[config.mk]
export PLATFORM = ihp-sg13g2
export DESIGN_NAME = snn_readout_ctrl_flat
export DESIGN_NICKNAME = d
export VERILOG_FILES = /design/src/rtl/snn_pkg.sv /design/src/rtl/snn_readout_ctrl_if.sv /design/src/rtl/spike_counter_bank.sv /design/src/rtl/snn_readout_ctrl.sv /design/src/flat_wrapper.sv
export SDC_FILE = /design/constraint.sdc
export NUM_CORES = 1
export LEC_CHECK = 0
export BUFFER_PORTS_ARGS = -buffer_cell sg13g2_buf_2
export CORE_MARGIN = 20
export CORE_UTILIZATION = 55
export DETAILED_ROUTE_END_ITERATION = 8
export PLACE_DENSITY = 0.89
export SETUP_SLACK_MARGIN = 0.2
export SYNTH_ARGS = -nofsm -noshare
export SYNTH_HDL_FRONTEND = slang
export SYNTH_SLANG_ARGS = --single-unit
[constraint.sdc]
create_clock -name clk -period 2.9 [get_ports clk]
set_clock_uncertainty 0.2 [all_clocks]
set_input_delay 0.58 -clock clk [delete_from_list [all_inputs] [get_ports clk]]
set_output_delay 0.58 -clock clk [all_outputs]
set_load 0.05 [all_outputs]
[src/rtl/snn_pkg.sv]
// Shared types and helpers for the SNN readout controller.
// Holds the FSM state encoding, the class-index width rule and saturating increment.
package snn_pkg;

    typedef enum logic [1:0] {
        IDLE,
        RUN,
        SCAN,
        RESULT
    } readout_state_t;

    // Class index needs at least one bit even for two classes.
    function automatic int cls_w(input int n);
        return (n > 2) ? $clog2(n) : 1;
    endfunction

    function automatic logic [31:0] sat_inc(input logic [31:0] v, input logic [31:0] max_v);
        return (v >= max_v) ? v : v + 32'd1;
    endfunction

endpackage

[src/rtl/snn_readout_ctrl_if.sv]
// Host and SNN-core facing signals of the readout controller.
// Handshakes: a transfer happens on a rising edge where valid && ready are both high;
// the producer keeps valid and its payload steady until that edge; spk_valid is a single-cycle strobe with no ready.
interface snn_readout_ctrl_if
    import snn_pkg::*;
#(
    parameter int N_OUT = 10,
    parameter int CNT_W = 8
);
    localparam int CLS_W = cls_w(N_OUT);

    logic             req_valid;
    logic             req_ready;
    logic             start_en;
    logic             spk_valid;
    logic [N_OUT-1:0] spk;
    logic             res_valid;
    logic             res_ready;
    logic [CLS_W-1:0] res_class;
    logic [CNT_W-1:0] res_count;
    logic             busy;

    modport slave (
        input  req_valid, spk_valid, spk, res_ready,
        output req_ready, start_en, res_valid, res_class, res_count, busy
    );

    modport master (
        output req_valid, spk_valid, spk, res_ready,
        input  req_ready, start_en, res_valid, res_class, res_count, busy
    );

endinterface

[src/rtl/spike_counter_bank.sv]
// Per-class saturating spike counters with a flat view and an indexed read port.
module spike_counter_bank
    import snn_pkg::*;
#(
    parameter int N_OUT = 10,
    parameter int CNT_W = 8,
    parameter int CLS_W = cls_w(N_OUT)
) (
    input  logic                   clk,
    input  logic                   reset,
    input  logic                   clr,
    input  logic                   en,
    input  logic [N_OUT-1:0]       spk,
    input  logic [CLS_W-1:0]       rd_idx,
    output logic [N_OUT*CNT_W-1:0] cnt_flat,
    output logic [CNT_W-1:0]       rd_cnt
);
    localparam logic [31:0] CNT_MAX = (32'd1 << CNT_W) - 32'd1;

    logic [CNT_W-1:0] cnt [N_OUT];

    always_ff @(posedge clk) begin
        if (!reset || clr) begin
            for (int i = 0; i < N_OUT; i++) cnt[i] <= '0;
        end else if (en) begin
            for (int i = 0; i < N_OUT; i++) begin
                if (spk[i]) cnt[i] <= CNT_W'(sat_inc(32'(cnt[i]), CNT_MAX));
            end
        end
    end

    always_comb begin
        cnt_flat = '0;
        for (int i = 0; i < N_OUT; i++) cnt_flat[i*CNT_W +: CNT_W] = cnt[i];
    end

    // Compare-based mux keeps out-of-range indices harmless when N_OUT is not a power of two.
    always_comb begin
        rd_cnt = '0;
        for (int i = 0; i < N_OUT; i++) begin
            if (rd_idx == CLS_W'(i)) rd_cnt = cnt[i];
        end
    end

endmodule

[src/rtl/snn_readout_ctrl.sv]
// Runs the SNN core for T_STEPS timesteps, counts output spikes per class,
// then scans the counts one class per cycle and returns the argmax.
module snn_readout_ctrl
    import snn_pkg::*;
#(
    parameter int N_OUT   = 10,
    parameter int T_STEPS = 100,
    parameter int CNT_W   = 8
) (
    input  logic                   clk,
    input  logic                   reset,
    snn_readout_ctrl_if.slave      bus,
    output readout_state_t         dbg_state,
    output logic [N_OUT*CNT_W-1:0] dbg_counts
);
    localparam int CLS_W  = cls_w(N_OUT);
    localparam int STEP_W = $clog2(T_STEPS + 1);
    localparam logic [CLS_W-1:0]  LAST_IDX  = CLS_W'(N_OUT - 1);
    localparam logic [STEP_W-1:0] LAST_STEP = STEP_W'(T_STEPS - 1);

    readout_state_t    state;
    logic [STEP_W-1:0] step_cnt;
    logic [CLS_W-1:0]  scan_idx;
    logic [CLS_W-1:0]  best_cls;
    logic [CNT_W-1:0]  best_cnt;
    logic [CNT_W-1:0]  rd_cnt;
    logic              req_ready_q, start_en_q, res_valid_q, busy_q;
    logic [CLS_W-1:0]  res_class_q;
    logic [CNT_W-1:0]  res_count_q;
    logic              clr, cnt_en, take;
    logic [CLS_W-1:0]  next_cls;
    logic [CNT_W-1:0]  next_cnt;

    assign clr    = (state == IDLE) && bus.req_valid;
    assign cnt_en = (state == RUN) && bus.spk_valid;

    spike_counter_bank #(
        .N_OUT(N_OUT),
        .CNT_W(CNT_W),
        .CLS_W(CLS_W)
    ) u_bank (
        .clk     (clk),
        .reset   (reset),
        .clr     (clr),
        .en      (cnt_en),
        .spk     (bus.spk),
        .rd_idx  (scan_idx),
        .cnt_flat(dbg_counts),
        .rd_cnt  (rd_cnt)
    );

    // Index 0 seeds the best; later indices win only when strictly larger, so ties keep the lowest index.
    assign take     = (scan_idx == '0) || (rd_cnt > best_cnt);
    assign next_cls = take ? scan_idx : best_cls;
    assign next_cnt = take ? rd_cnt : best_cnt;

    always_ff @(posedge clk) begin
        if (!reset) begin
            state       <= IDLE;
            step_cnt    <= '0;
            scan_idx    <= '0;
            best_cls    <= '0;
            best_cnt    <= '0;
            req_ready_q <= 1'b1;
            start_en_q  <= 1'b0;
            res_valid_q <= 1'b0;
            busy_q      <= 1'b0;
            res_class_q <= '0;
            res_count_q <= '0;
        end else begin
            case (state)
                IDLE: begin
                    if (bus.req_valid) begin
                        state       <= RUN;
                        step_cnt    <= '0;
                        req_ready_q <= 1'b0;
                        start_en_q  <= 1'b1;
                        busy_q      <= 1'b1;
                    end
                end
                RUN: begin
                    if (bus.spk_valid) begin
                        step_cnt <= step_cnt + STEP_W'(1);
                        if (step_cnt == LAST_STEP) begin
                            state      <= SCAN;
                            start_en_q <= 1'b0;
                            scan_idx   <= '0;
                        end
                    end
                end
                SCAN: begin
                    best_cls <= next_cls;
                    best_cnt <= next_cnt;
                    scan_idx <= scan_idx + CLS_W'(1);
                    if (scan_idx == LAST_IDX) begin
                        state       <= RESULT;
                        busy_q      <= 1'b0;
                        res_valid_q <= 1'b1;
                        res_class_q <= next_cls;
                        res_count_q <= next_cnt;
                    end
                end
                RESULT: begin
                    if (bus.res_ready) begin
                        state       <= IDLE;
                        res_valid_q <= 1'b0;
                        req_ready_q <= 1'b1;
                    end
                end
                default: state <= IDLE;
            endcase
        end
    end

    assign bus.req_ready = req_ready_q;
    assign bus.start_en  = start_en_q;
    assign bus.res_valid = res_valid_q;
    assign bus.busy      = busy_q;
    assign bus.res_class = res_class_q;
    assign bus.res_count = res_count_q;
    assign dbg_state     = state;

endmodule

[src/flat_wrapper.sv]
// flat-port wrapper written by rule: the top's interface ports become plain ports
module snn_readout_ctrl_flat import snn_pkg::*;
#(
    parameter int N_OUT   = 10,
    parameter int T_STEPS = 100,
    parameter int CNT_W   = 8
)
  (clk, reset, dbg_state, dbg_counts, bus_req_valid, bus_spk_valid, bus_spk, bus_res_ready, bus_req_ready, bus_start_en, bus_res_valid, bus_res_class, bus_res_count, bus_busy);
  snn_readout_ctrl_if #(.N_OUT(N_OUT), .CNT_W(CNT_W)) bus_i ();
  input  logic clk;
  input  logic reset;
  output readout_state_t dbg_state;
  output logic [N_OUT*CNT_W-1:0] dbg_counts;
  input wire logic [$bits(bus_i.req_valid)-1:0] bus_req_valid;
  input wire logic [$bits(bus_i.spk_valid)-1:0] bus_spk_valid;
  input wire logic [$bits(bus_i.spk)-1:0] bus_spk;
  input wire logic [$bits(bus_i.res_ready)-1:0] bus_res_ready;
  output wire logic [$bits(bus_i.req_ready)-1:0] bus_req_ready;
  output wire logic [$bits(bus_i.start_en)-1:0] bus_start_en;
  output wire logic [$bits(bus_i.res_valid)-1:0] bus_res_valid;
  output wire logic [$bits(bus_i.res_class)-1:0] bus_res_class;
  output wire logic [$bits(bus_i.res_count)-1:0] bus_res_count;
  output wire logic [$bits(bus_i.busy)-1:0] bus_busy;
  assign bus_i.req_valid = bus_req_valid;
  assign bus_i.spk_valid = bus_spk_valid;
  assign bus_i.spk = bus_spk;
  assign bus_i.res_ready = bus_res_ready;
  assign bus_req_ready = bus_i.req_ready;
  assign bus_start_en = bus_i.start_en;
  assign bus_res_valid = bus_i.res_valid;
  assign bus_res_class = bus_i.res_class;
  assign bus_res_count = bus_i.res_count;
  assign bus_busy = bus_i.busy;
  snn_readout_ctrl #(.N_OUT(N_OUT), .T_STEPS(T_STEPS), .CNT_W(CNT_W)) u_core (.clk(clk), .reset(reset), .bus(bus_i), .dbg_state(dbg_state), .dbg_counts(dbg_counts));
endmodule
# [Yosys cells after proc, flatten, opt, wreduce, memory -nomap -nowiden]
# Memory sizes are Yosys's and may differ from the RTL's.
# Cells that the tools add are included.
[op_classes] n_addsub=12 magnitude_cmp=11 n_eq_ne=18 n_mux=98 bitwise_logic=10 n_reduce_logical=20
[op_table] operator="$mux W8" n=31
[op_table] operator="$add A8 B1 Y8 const B" n=10
[op_table] operator="$ge A8 B8 Y1 const B" n=10
[op_table] operator="$mux W1" n=50
[op_table] operator="$eq A4 B3 Y1 const B" n=4
[op_table] operator="$reduce_and A3 Y1" n=5
[op_table] operator="$mux W7" n=2
[op_table] operator="$pmux W7 S2" n=1
[op_table] operator="$mux W4" n=3
[op_table] operator="$mux W2" n=5
[op_table] operator="$or A1 B1 Y1" n=10
[op_table] operator="$reduce_bool A2 Y1" n=5
[op_table] operator="$eq A4 B2 Y1 const B" n=2
[op_table] operator="$eq A4 B4 Y1 const B" n=2
[op_table] operator="$gt A8 B8 Y1" n=1
[op_table] operator="$ne A2 B2 Y1 const B" n=4
[op_table] operator="$pmux W1 S2" n=4
[op_table] operator="$pmux W2 S4" n=1
[op_table] operator="$pmux W4 S2" n=1
[op_table] operator="$add A7 B1 Y7 const B" n=1
[op_table] operator="$eq A7 B7 Y1 const B" n=1
[op_table] operator="$reduce_and A5 Y1" n=1
[op_table] operator="$add A4 B1 Y4 const B" n=1
[op_table] operator="$eq A2 B2 Y1 const B" n=2
[op_table] operator="10 further kinds" n=12
[word_totals] regBits=41 mem_bits_rw=80 inputBits=15 word_cells=181 mem_count=1
[mem_list] memory="u_core.u_bank.cnt" words=10 word_bits=8 read_ports=10 rd_clocked_by_memory_dff=0 wr=10 line_no="spike_counter_bank.sv:20" text="logic [CNT_W-1:0] cnt [N_OUT];"

# [Logic depth before layout (Yosys ltp)]
# Gate-level depths: netlist of run 1.
[logic_depth] depth_word=14 depth_mapped=16 mapped_depth_nobuf=10

# [Hierarchy]
# Synthesis of run 1 repeated with hierarchy kept, for this count alone.
[hier_totals] hier_cells=871 hier_area_um2=13228.3
[modules_own_cells] module="spike_counter_bank" n_inst=1 cells_each=610 area_per_inst_um2=9091.5 seq_area_each_um2=3919.1
[modules_own_cells] module="snn_readout_ctrl" n_inst=1 cells_each=261 area_per_inst_um2=4136.8 seq_area_each_um2=2008.5

# [Least setup slack after synthesis of run 1]
# OpenSTA, ideal clock, no wires.
[synth_timing] path_type="reg-to-reg" start="mem u_core.u_bank.cnt[9][0]" end="reg u_core.best_cnt[1]" setup_time_ns=0.118 t_arrival_ns=1.840 t_required_ns=2.582 path_slack_ns=0.742 path_stages_with_launch=14 synth_period_minus_slack_ns=2.158 cell_sequence="dfrbpq_1 -> buf_1 -> mux2_1 -> nand3_1 -> and4_2 -> nand2_2 -> a221oi_1 -> nand3_1 -> a21o_1 -> a221oi_1 -> buf_4 -> nor3_2 -> buf_8 -> mux2_1"
[synth_lines] element="start: declaration" line_no="spike_counter_bank.sv:20"
[synth_lines] element="end signal: assignment" line_no="snn_readout_ctrl.sv:93" text="best_cnt <= next_cnt;"
[synth_lines] element="end: declaration" line_no="snn_readout_ctrl.sv:25" text="logic [CNT_W-1:0] best_cnt;"

# [Final worst setup path of run 1]
[layout_timing] start="reg u_core.scan_idx[0]" end="reg u_core.best_cls[3]"
[layout_via] elab_chain_cells=14 word_cells_on_any_way=23 classes_between="order compare: 1; eq/ne: 9; mux: 11; reduce/logical: 2"
[layout_lines] element="start: declaration" line_no="snn_readout_ctrl.sv:23" text="logic [CLS_W-1:0] scan_idx;"
[layout_lines] element="start signal: assignment" line_no="snn_readout_ctrl.sv:94" text="scan_idx <= scan_idx + CLS_W'(1);"
[layout_lines] element="$logic_not A4 Y1" line_no="spike_counter_bank.sv:41, snn_readout_ctrl.sv:53"
[layout_lines] element="$mux W8 (10 in a row)" line_no="spike_counter_bank.sv:41" text="if (rd_idx == CLS_W'(i)) rd_cnt = cnt[i];"
[layout_lines] element="$gt A8 B8 Y1" line_no="snn_readout_ctrl.sv:53" text="assign take = (scan_idx == '0) || (rd_cnt > best_cnt);"
[layout_lines] element="$logic_or A1 B1 Y1 *" line_no="snn_readout_ctrl.sv:53"
[layout_lines] element="$mux W4 *" line_no="snn_readout_ctrl.sv:54" text="assign next_cls = take ? scan_idx : best_cls;"
[layout_lines] element="end signal: assignment" line_no="snn_readout_ctrl.sv:92" text="best_cls <= next_cls;"
[layout_lines] element="end: declaration" line_no="snn_readout_ctrl.sv:24" text="logic [CLS_W-1:0] best_cls;"
# Every way passes the cells marked *; elsewhere a longest branch is shown, timed or not.
# A chain may end at the register's enable or synchronous reset.

==> metrics, run 1 <==
n_diodes 0; row cnt 39; DRC 0; initial antenna violation count 0; post-route ant nets 0; Static Leak 508 nW; Worst Setup End Kind flip-flop; Post-Route Hold Slack 0.105 ns; Req. time, crit path 2.94 ns; WL Metal2 approximately 15 mm; top routing layer in use Metal4; Metal4 wire length 1.51 mm; max-fanout violation count 1; Post-DP HPWL 22.0 mm; drt first pass iters 5; Syn. warnings 1; final worst slack between 0.3 and 0.4 ns; Cell Count, Final, Fillers Out 1106; Slew HR 0.841; Mapped Area 13000 µm²; final WL just under 30 mm; Final Hold Fails 0; crit path cell chain buf_2, nor2b_2, buf_1, and2_1, a22oi_1, and4_1, a22oi_1, a21oi_1, o21ai_1, o21ai_1, nor3_2, buf_1, o21ai_1; Worst EP arrival 2.61 ns; Main synth FF type dfrbpq_1; Gate Count Post-Synth 818; Syn Area/Cell 15.9 µm²; Total GRT Usage 0.105; Setup WS pre-CTS roughly 0.28 ns; largest fanout on the critical path 8; gp weighted congestion 0.528; Period minus WS final 2.57 ns; fin crit share 0.885; fill count between 1000 and 1500; clk slew on worst S/H paths 0.02 ns; H-tree lvl count 5; Die Span X 194 µm; critical path launch point type flip-flop; pwr dens 292 nW/µm²; Synth Register Bits 121; chip height ~190 µm; internal power 3.94 mW; gr ovfl total 0; clock root cell buf_8; n_taps 0; Clock Latency Late Sink about 0.37 ns; CTS tree done; Via density 6.02; nets roughly 1100; I/O pin count around 110; post-synthesis sequential area ratio 0.456; part of the power in registers 0.485; combinational share of power 0.024; number of max-cap violations 0; CP max stage delay approximately 0.35 ns; Metal3 wire length 12.7 mm; Hold Buf Count CTS 0; global-route wire length before repair 44.7 mm; delay-heaviest family, CP simple AND/OR/NAND/NOR gates; net switching power 0.756 mW; Peak Freq 0.390 GHz; Setup CP Type flip-flop to flip-flop; Worst Tran Pin Value 0.399 ns; dpl cells 1048; Final Power 4.70 mW; share of layout cells above drive strength 1 0.159; setup TNS 0 ns; Distinct cells, synth 37; CTS Buffer Depth 3; Layout area overhead 23.8%; status complete, but fails checks; largest net degree at the start of global routing 17; CTS Buf Count 49; core footprint 22600 µm²; most used cell, CP o21ai_1; via count 6659; violated checks max-fanout violations; routed len/inst 26.4 µm; CP bufs+invs 3; clock group share of total power 0.490; CTS Sinks 121; HP Class flip-flop to flip-flop; DIE AREA 37500 µm²; Max Slew Vio Count 0; number of global-route vias before repair 6353; final setup violation count 0; CP max-delay cell nor3_2; 1st-iter DRT viols between 500 and 600; RSZ-0062 raised after global routing false; Peak VDD IR about 4.8 mV; # port buffers 112; Initial Util 0.576; Sw Share 0.161
## worst register-to-register path, stage delays in order, from the launching register on
cell and delay [ns]:
dfrbpq_1 0.27, buf_2 0.18, nor2b_2 0.19, buf_1 0.13, and2_1 0.12, a22oi_1 0.08, and4_1 0.16, a22oi_1 0.10
a21oi_1 0.12, o21ai_1 0.06, o21ai_1 0.20, nor3_2 0.35, buf_1 0.20, o21ai_1 0.09
## flip-flops by register name (all words and copies together), names as in the netlist
register and count:
u_core.u_bank.cnt 80, u_core.best_cnt 8, u_core.bus.res_count 8, u_core.step_cnt 7, u_core.best_cls 4, u_core.bus.res_class 4, u_core.scan_idx 4, u_core.dbg_state 2
u_core.bus.busy 1, u_core.bus.req_ready 1, u_core.bus.res_valid 1, u_core.bus.start_en 1
## placed cells by master (no fill, tap or decap), types with 2 or more instances in the layout
cell,Yosys,layout
buf_16,6,16
inv_2,2,2
and4_1,6,6
or3_1,4,4
a22oi_1,8,8
buf_1,32,48
xnor2_1,28,28
nand2b_1,8,8
nand2_1,57,57
and2_1,36,36
nor2b_2,3,3
mux2_1,25,25
xor2_1,35,35
buf_2,6,117
nand4_1,12,12
tiehi,1,121
and3_1,6,6
nor3_2,2,2
a221oi_1,11,11
nand3_1,77,77
a21oi_1,57,57
nor3_1,21,21
mux4_1,3,3
or4_1,7,7
nand3b_1,4,4
nor2_1,121,121
dfrbpq_1,121,121
buf_8,5,33
nor2b_1,11,11
a21o_1,8,8
or2_1,4,4
o21ai_1,49,49
inv_1,34,41
## per-stage QoR
step	util	area [µm²]
final	0.713	16100
after CTS	0.711	16100
after floorplan	-	13900
after global placement	0.643	14500
after global routing	0.713	16100
after detailed placement	0.643	14500
## per-layer routing
metal	vias up	global-route usage
Metal1	3340	-
Metal2	3046	0.268
Metal3	273	0.162
Metal4	0	0.00228
Metal5	-	0
## logic make-up (layout without fill, tap and decap cells)
kind of cell              Yosys count  after routing  synth area share
muxes                              28             28            0.0437
xor gates and xnor gates           63             63            0.0704
AOI/OAI and AO/OA                 133            133             0.101
buffers and inverters              90            258            0.0730
other                               1            121          0.000558
DFF                               121            121             0.456
and+or+nand+nor                   382            382             0.256
## path summary, 6_finish.rpt
check / startpoint / to / slack, ns / cells past startpoint
max: u_core.scan_idx[0] / u_core.best_cls[3] / 0.33 / 13
min reg2reg: u_core.bus.res_count[1] / u_core.bus.res_count[1] / 0.10 / 2
min: u_core.bus.res_count[1] / u_core.bus.res_count[1] / 0.10 / 2
max reg2reg: u_core.scan_idx[0] / u_core.best_cls[3] / 0.33 / 13
## cells in the mapped netlist, types with 5 or more instances
cell type,number,share of area
buf_16,6,0.021
buf_8,5,0.0091
a21oi_1,57,0.040
xnor2_1,28,0.031
o21ai_1,49,0.034
nand3_1,77,0.054
and4_1,6,0.0067
nor2_1,121,0.068
inv_1,34,0.014
xor2_1,35,0.039
a21o_1,8,0.0078
mux2_1,25,0.035
a22oi_1,8,0.0067
nor3_1,21,0.015
and2_1,36,0.025
buf_1,32,0.018
nand2b_1,8,0.0056
nand4_1,12,0.010
or4_1,7,0.0078
and3_1,6,0.0059
buf_2,6,0.0042
buf_4,5,0.0056
nor2b_1,11,0.0077
nand2_1,57,0.032
a221oi_1,11,0.012
dfrbpq_1,121,0.46
## layout make-up
class / count / area (µm²) / share of cell area
clock inverters: 7 / 38.1 / 0.00237
tie cells: 121 / 878 / 0.0546
repair buffers: 166 / 1420 / 0.0885
multi-input cells: 606 / 6110 / 0.380
flip-flops and latches: 121 / 5930 / 0.368
clock buffers: 49 / 1500 / 0.0935
inverters: 36 / 200 / 0.0124
## power by group through the flow
stage | clock network [mW] | registers (mW) | logic [mW]
2_1_floorplan | 0 | 2.31 | 0.0639
3_3_place_gp | 0 | 2.30 | 0.106
3_5_place_dp | 0 | 2.30 | 0.108
4_1_cts | 2.31 | 2.28 | 0.109
5_1_grt | 2.41 | 2.28 | 0.126
6_report | 2.30 | 2.28 | 0.114
## what timing repair did
action / CTS / global route
setup buffers: 0 / 2
endpoints found under the setup margin: 0 / 11
resized for setup: 0 / 5
(Power assumes the default switching activity.)
==> run 2: changes to the inputs <==
==> constraint.sdc (replaced) <==
create_clock -name clk -period 3.1 [get_ports clk]
set_clock_uncertainty 0.2 [all_clocks]
set_input_delay 0.62 -clock clk [delete_from_list [all_inputs] [get_ports clk]]
set_output_delay 0.62 -clock clk [all_outputs]
set_load 0.05 [all_outputs]
==> metrics, run 2 (same netlist as run 1, synthesis figures left out) <==
status complete, but fails checks; violated checks max-fanout violations; critical path launch point type flip-flop; delay-heaviest family, CP buffers and inverters; core footprint between 20000 and 25000 µm²; Static Leak just over 500 nW; via count between 6000 and 7000; drt first pass iters 5; Metal2 GRT Util 0.270; Worst Setup End Kind flip-flop; largest register by flop count u_core.u_bank.cnt; HP Class flip-flop to flip-flop; H-tree lvl count 5; number of max-cap violations 0; n_diodes 0; CP max-delay cell dfrbpq_1; Hold Buf Count CTS 0; register area 5930 µm²; Req. time, crit path 3.15 ns; pwr dens about 270 nW/µm²; Worst Tran Pin Value 0.622 ns; hold path startpoint u_core.bus.res_count[1]; Final Util 0.711; Die Span X 194 µm; reg-to-reg slack, setup 0.33 ns; routed len/inst 27.0 µm; global-route wire length before repair 45.4 mm; CP bufs+invs 4; CTS Buf Count 49; I/O pin count ~110; number of global-route vias before repair 6398; Cell Count, Final, Fillers Out 1104; gp weighted congestion 0.534; largest fanout on the critical path 8; Total GRT Usage 0.107; most used cell, CP buf_1; Final Hold Fails 0; hold path depth 2; global-route track usage on Metal4 0.00564; r2r worst-path depth 14; CTS Sinks 121; Peak VDD IR about 4.3 mV; Initial Util 0.576; fill count 1004; Worst EP arrival 2.81 ns; max reg flops 80; number of gates resized after cts 0; largest net degree at the start of global routing 17; area of the multi-input gates 6110 µm²; clk slew on worst S/H paths 0.02 ns; Clock Latency Late Sink 0.37 ns; row cnt 39; Setup WS pre-CTS about 0.46 ns; n_taps 0; 1st-iter DRT viols 553; final setup violation count 0; Via density 6.08; chip height 194 µm; dpl cells 1048; Post-DP HPWL 22.4 mm; Min-Delay Endpoint u_core.bus.res_count[1]; CTS Buffer Depth 3; RSZ-0062 raised after global routing false; setup TNS 0 ns; clock root cell buf_8; post-route ant nets 0; Setup Buffers After CTS 0; Metal3 GRT Util 0.165; final worst slack 0.332 ns; gr ovfl total 0; initial antenna violation count 0; fin crit share 0.893; nets 1114; crit path cell chain buf_1, buf_1, nand3b_1, a21o_1, o21ai_1, nor2_1, a221oi_1, nand3_1, a21o_1, a221oi_1, buf_1, nor3_2, buf_1, mux2_1; final WL 29.8 mm; CTS tree done; Max Slew Vio Count 0; Peak Freq approximately 0.36 GHz; CP max stage delay between 0.2 and 0.3 ns; Layout area overhead 23.5%; Slew HR 0.752; Worst R2R Start u_core.scan_idx[1]; DIE AREA about 38000 µm²; Most Used Layer, Global Route Metal2; max-fanout violation count 1; most frequent cells in the layout nor2_1, dfrbpq_1, tiehi, buf_2, nand3_1; DRC 0; # port buffers 112; Period minus WS final 2.77 ns; reg-to-reg critical path endpoint u_core.best_cnt[1]; Setup CP Type flip-flop to flip-flop; share of layout cells above drive strength 1 0.154
-- run 2: cell count changes in the layout (fill, tap and decap cells not counted), sizes merged --
| cell | delta |
|---|---|
| buf | -2 |
-- run 2: where the power goes --
group	switching (mW)	internal, mW
sequential	0.00800	2.13
combinational	0.0789	0.0281
clock	0.620	1.53
total	0.707	3.69
-- run 2: worst max-delay path by stage --
stage	startpoint	end	depth (start not counted)	slack (ns)
floorplan	u_core.u_bank.cnt[9][0]	u_core.best_cnt[1]	13	0.94
global route	u_core.scan_idx[1]	u_core.best_cnt[1]	14	0.24
CTS	u_core.scan_idx[1]	u_core.best_cnt[1]	14	0.41
detailed placement	u_core.scan_idx[0]	u_core.best_cnt[1]	14	0.46
finish	u_core.scan_idx[1]	u_core.best_cnt[1]	14	0.33
global placement	u_core.scan_idx[1]	u_core.best_cnt[1]	14	0.57
-- run 2: area by class of cell --
cell class / count / area share
timing repair buffer: 164 / 0.0868
inverter: 36 / 0.0124
sequential: 121 / 0.369
tie: 121 / 0.0547
clock buffer: 49 / 0.0937
clock inverter: 7 / 0.00237
multi-input combinational: 606 / 0.381
-- run 2: worst register-to-register path, delay by kind of cell, from the launching register on --
kind	cells	stage delay [ns]
buffers and inverters	4	0.77
AO/OA/AOI/OAI	5	0.67
AND/OR/NAND/NOR	4	0.60
flip-flops	1	0.25
multiplexers	1	0.17
-- run 2: metal layers --
metal	routed length, µm	up-vias
Metal1	-	3329
Metal2	15000	3068
Metal3	12900	314
Metal4	1930	3
Metal5	15	-
-- run 2: metrics by stage --
step | total power, mW | cell area, µm² | hold WS (ns)
floorplan | 2.22 | 13900 | 0.0727
finish | 4.39 | 16100 | 0.102
global route | 4.50 | 16100 | 0.129
CTS | 4.40 | 16100 | 0.107
global placement | 2.25 | 14500 | 0.0923
detailed placement | 2.25 | 14500 | 0.0927
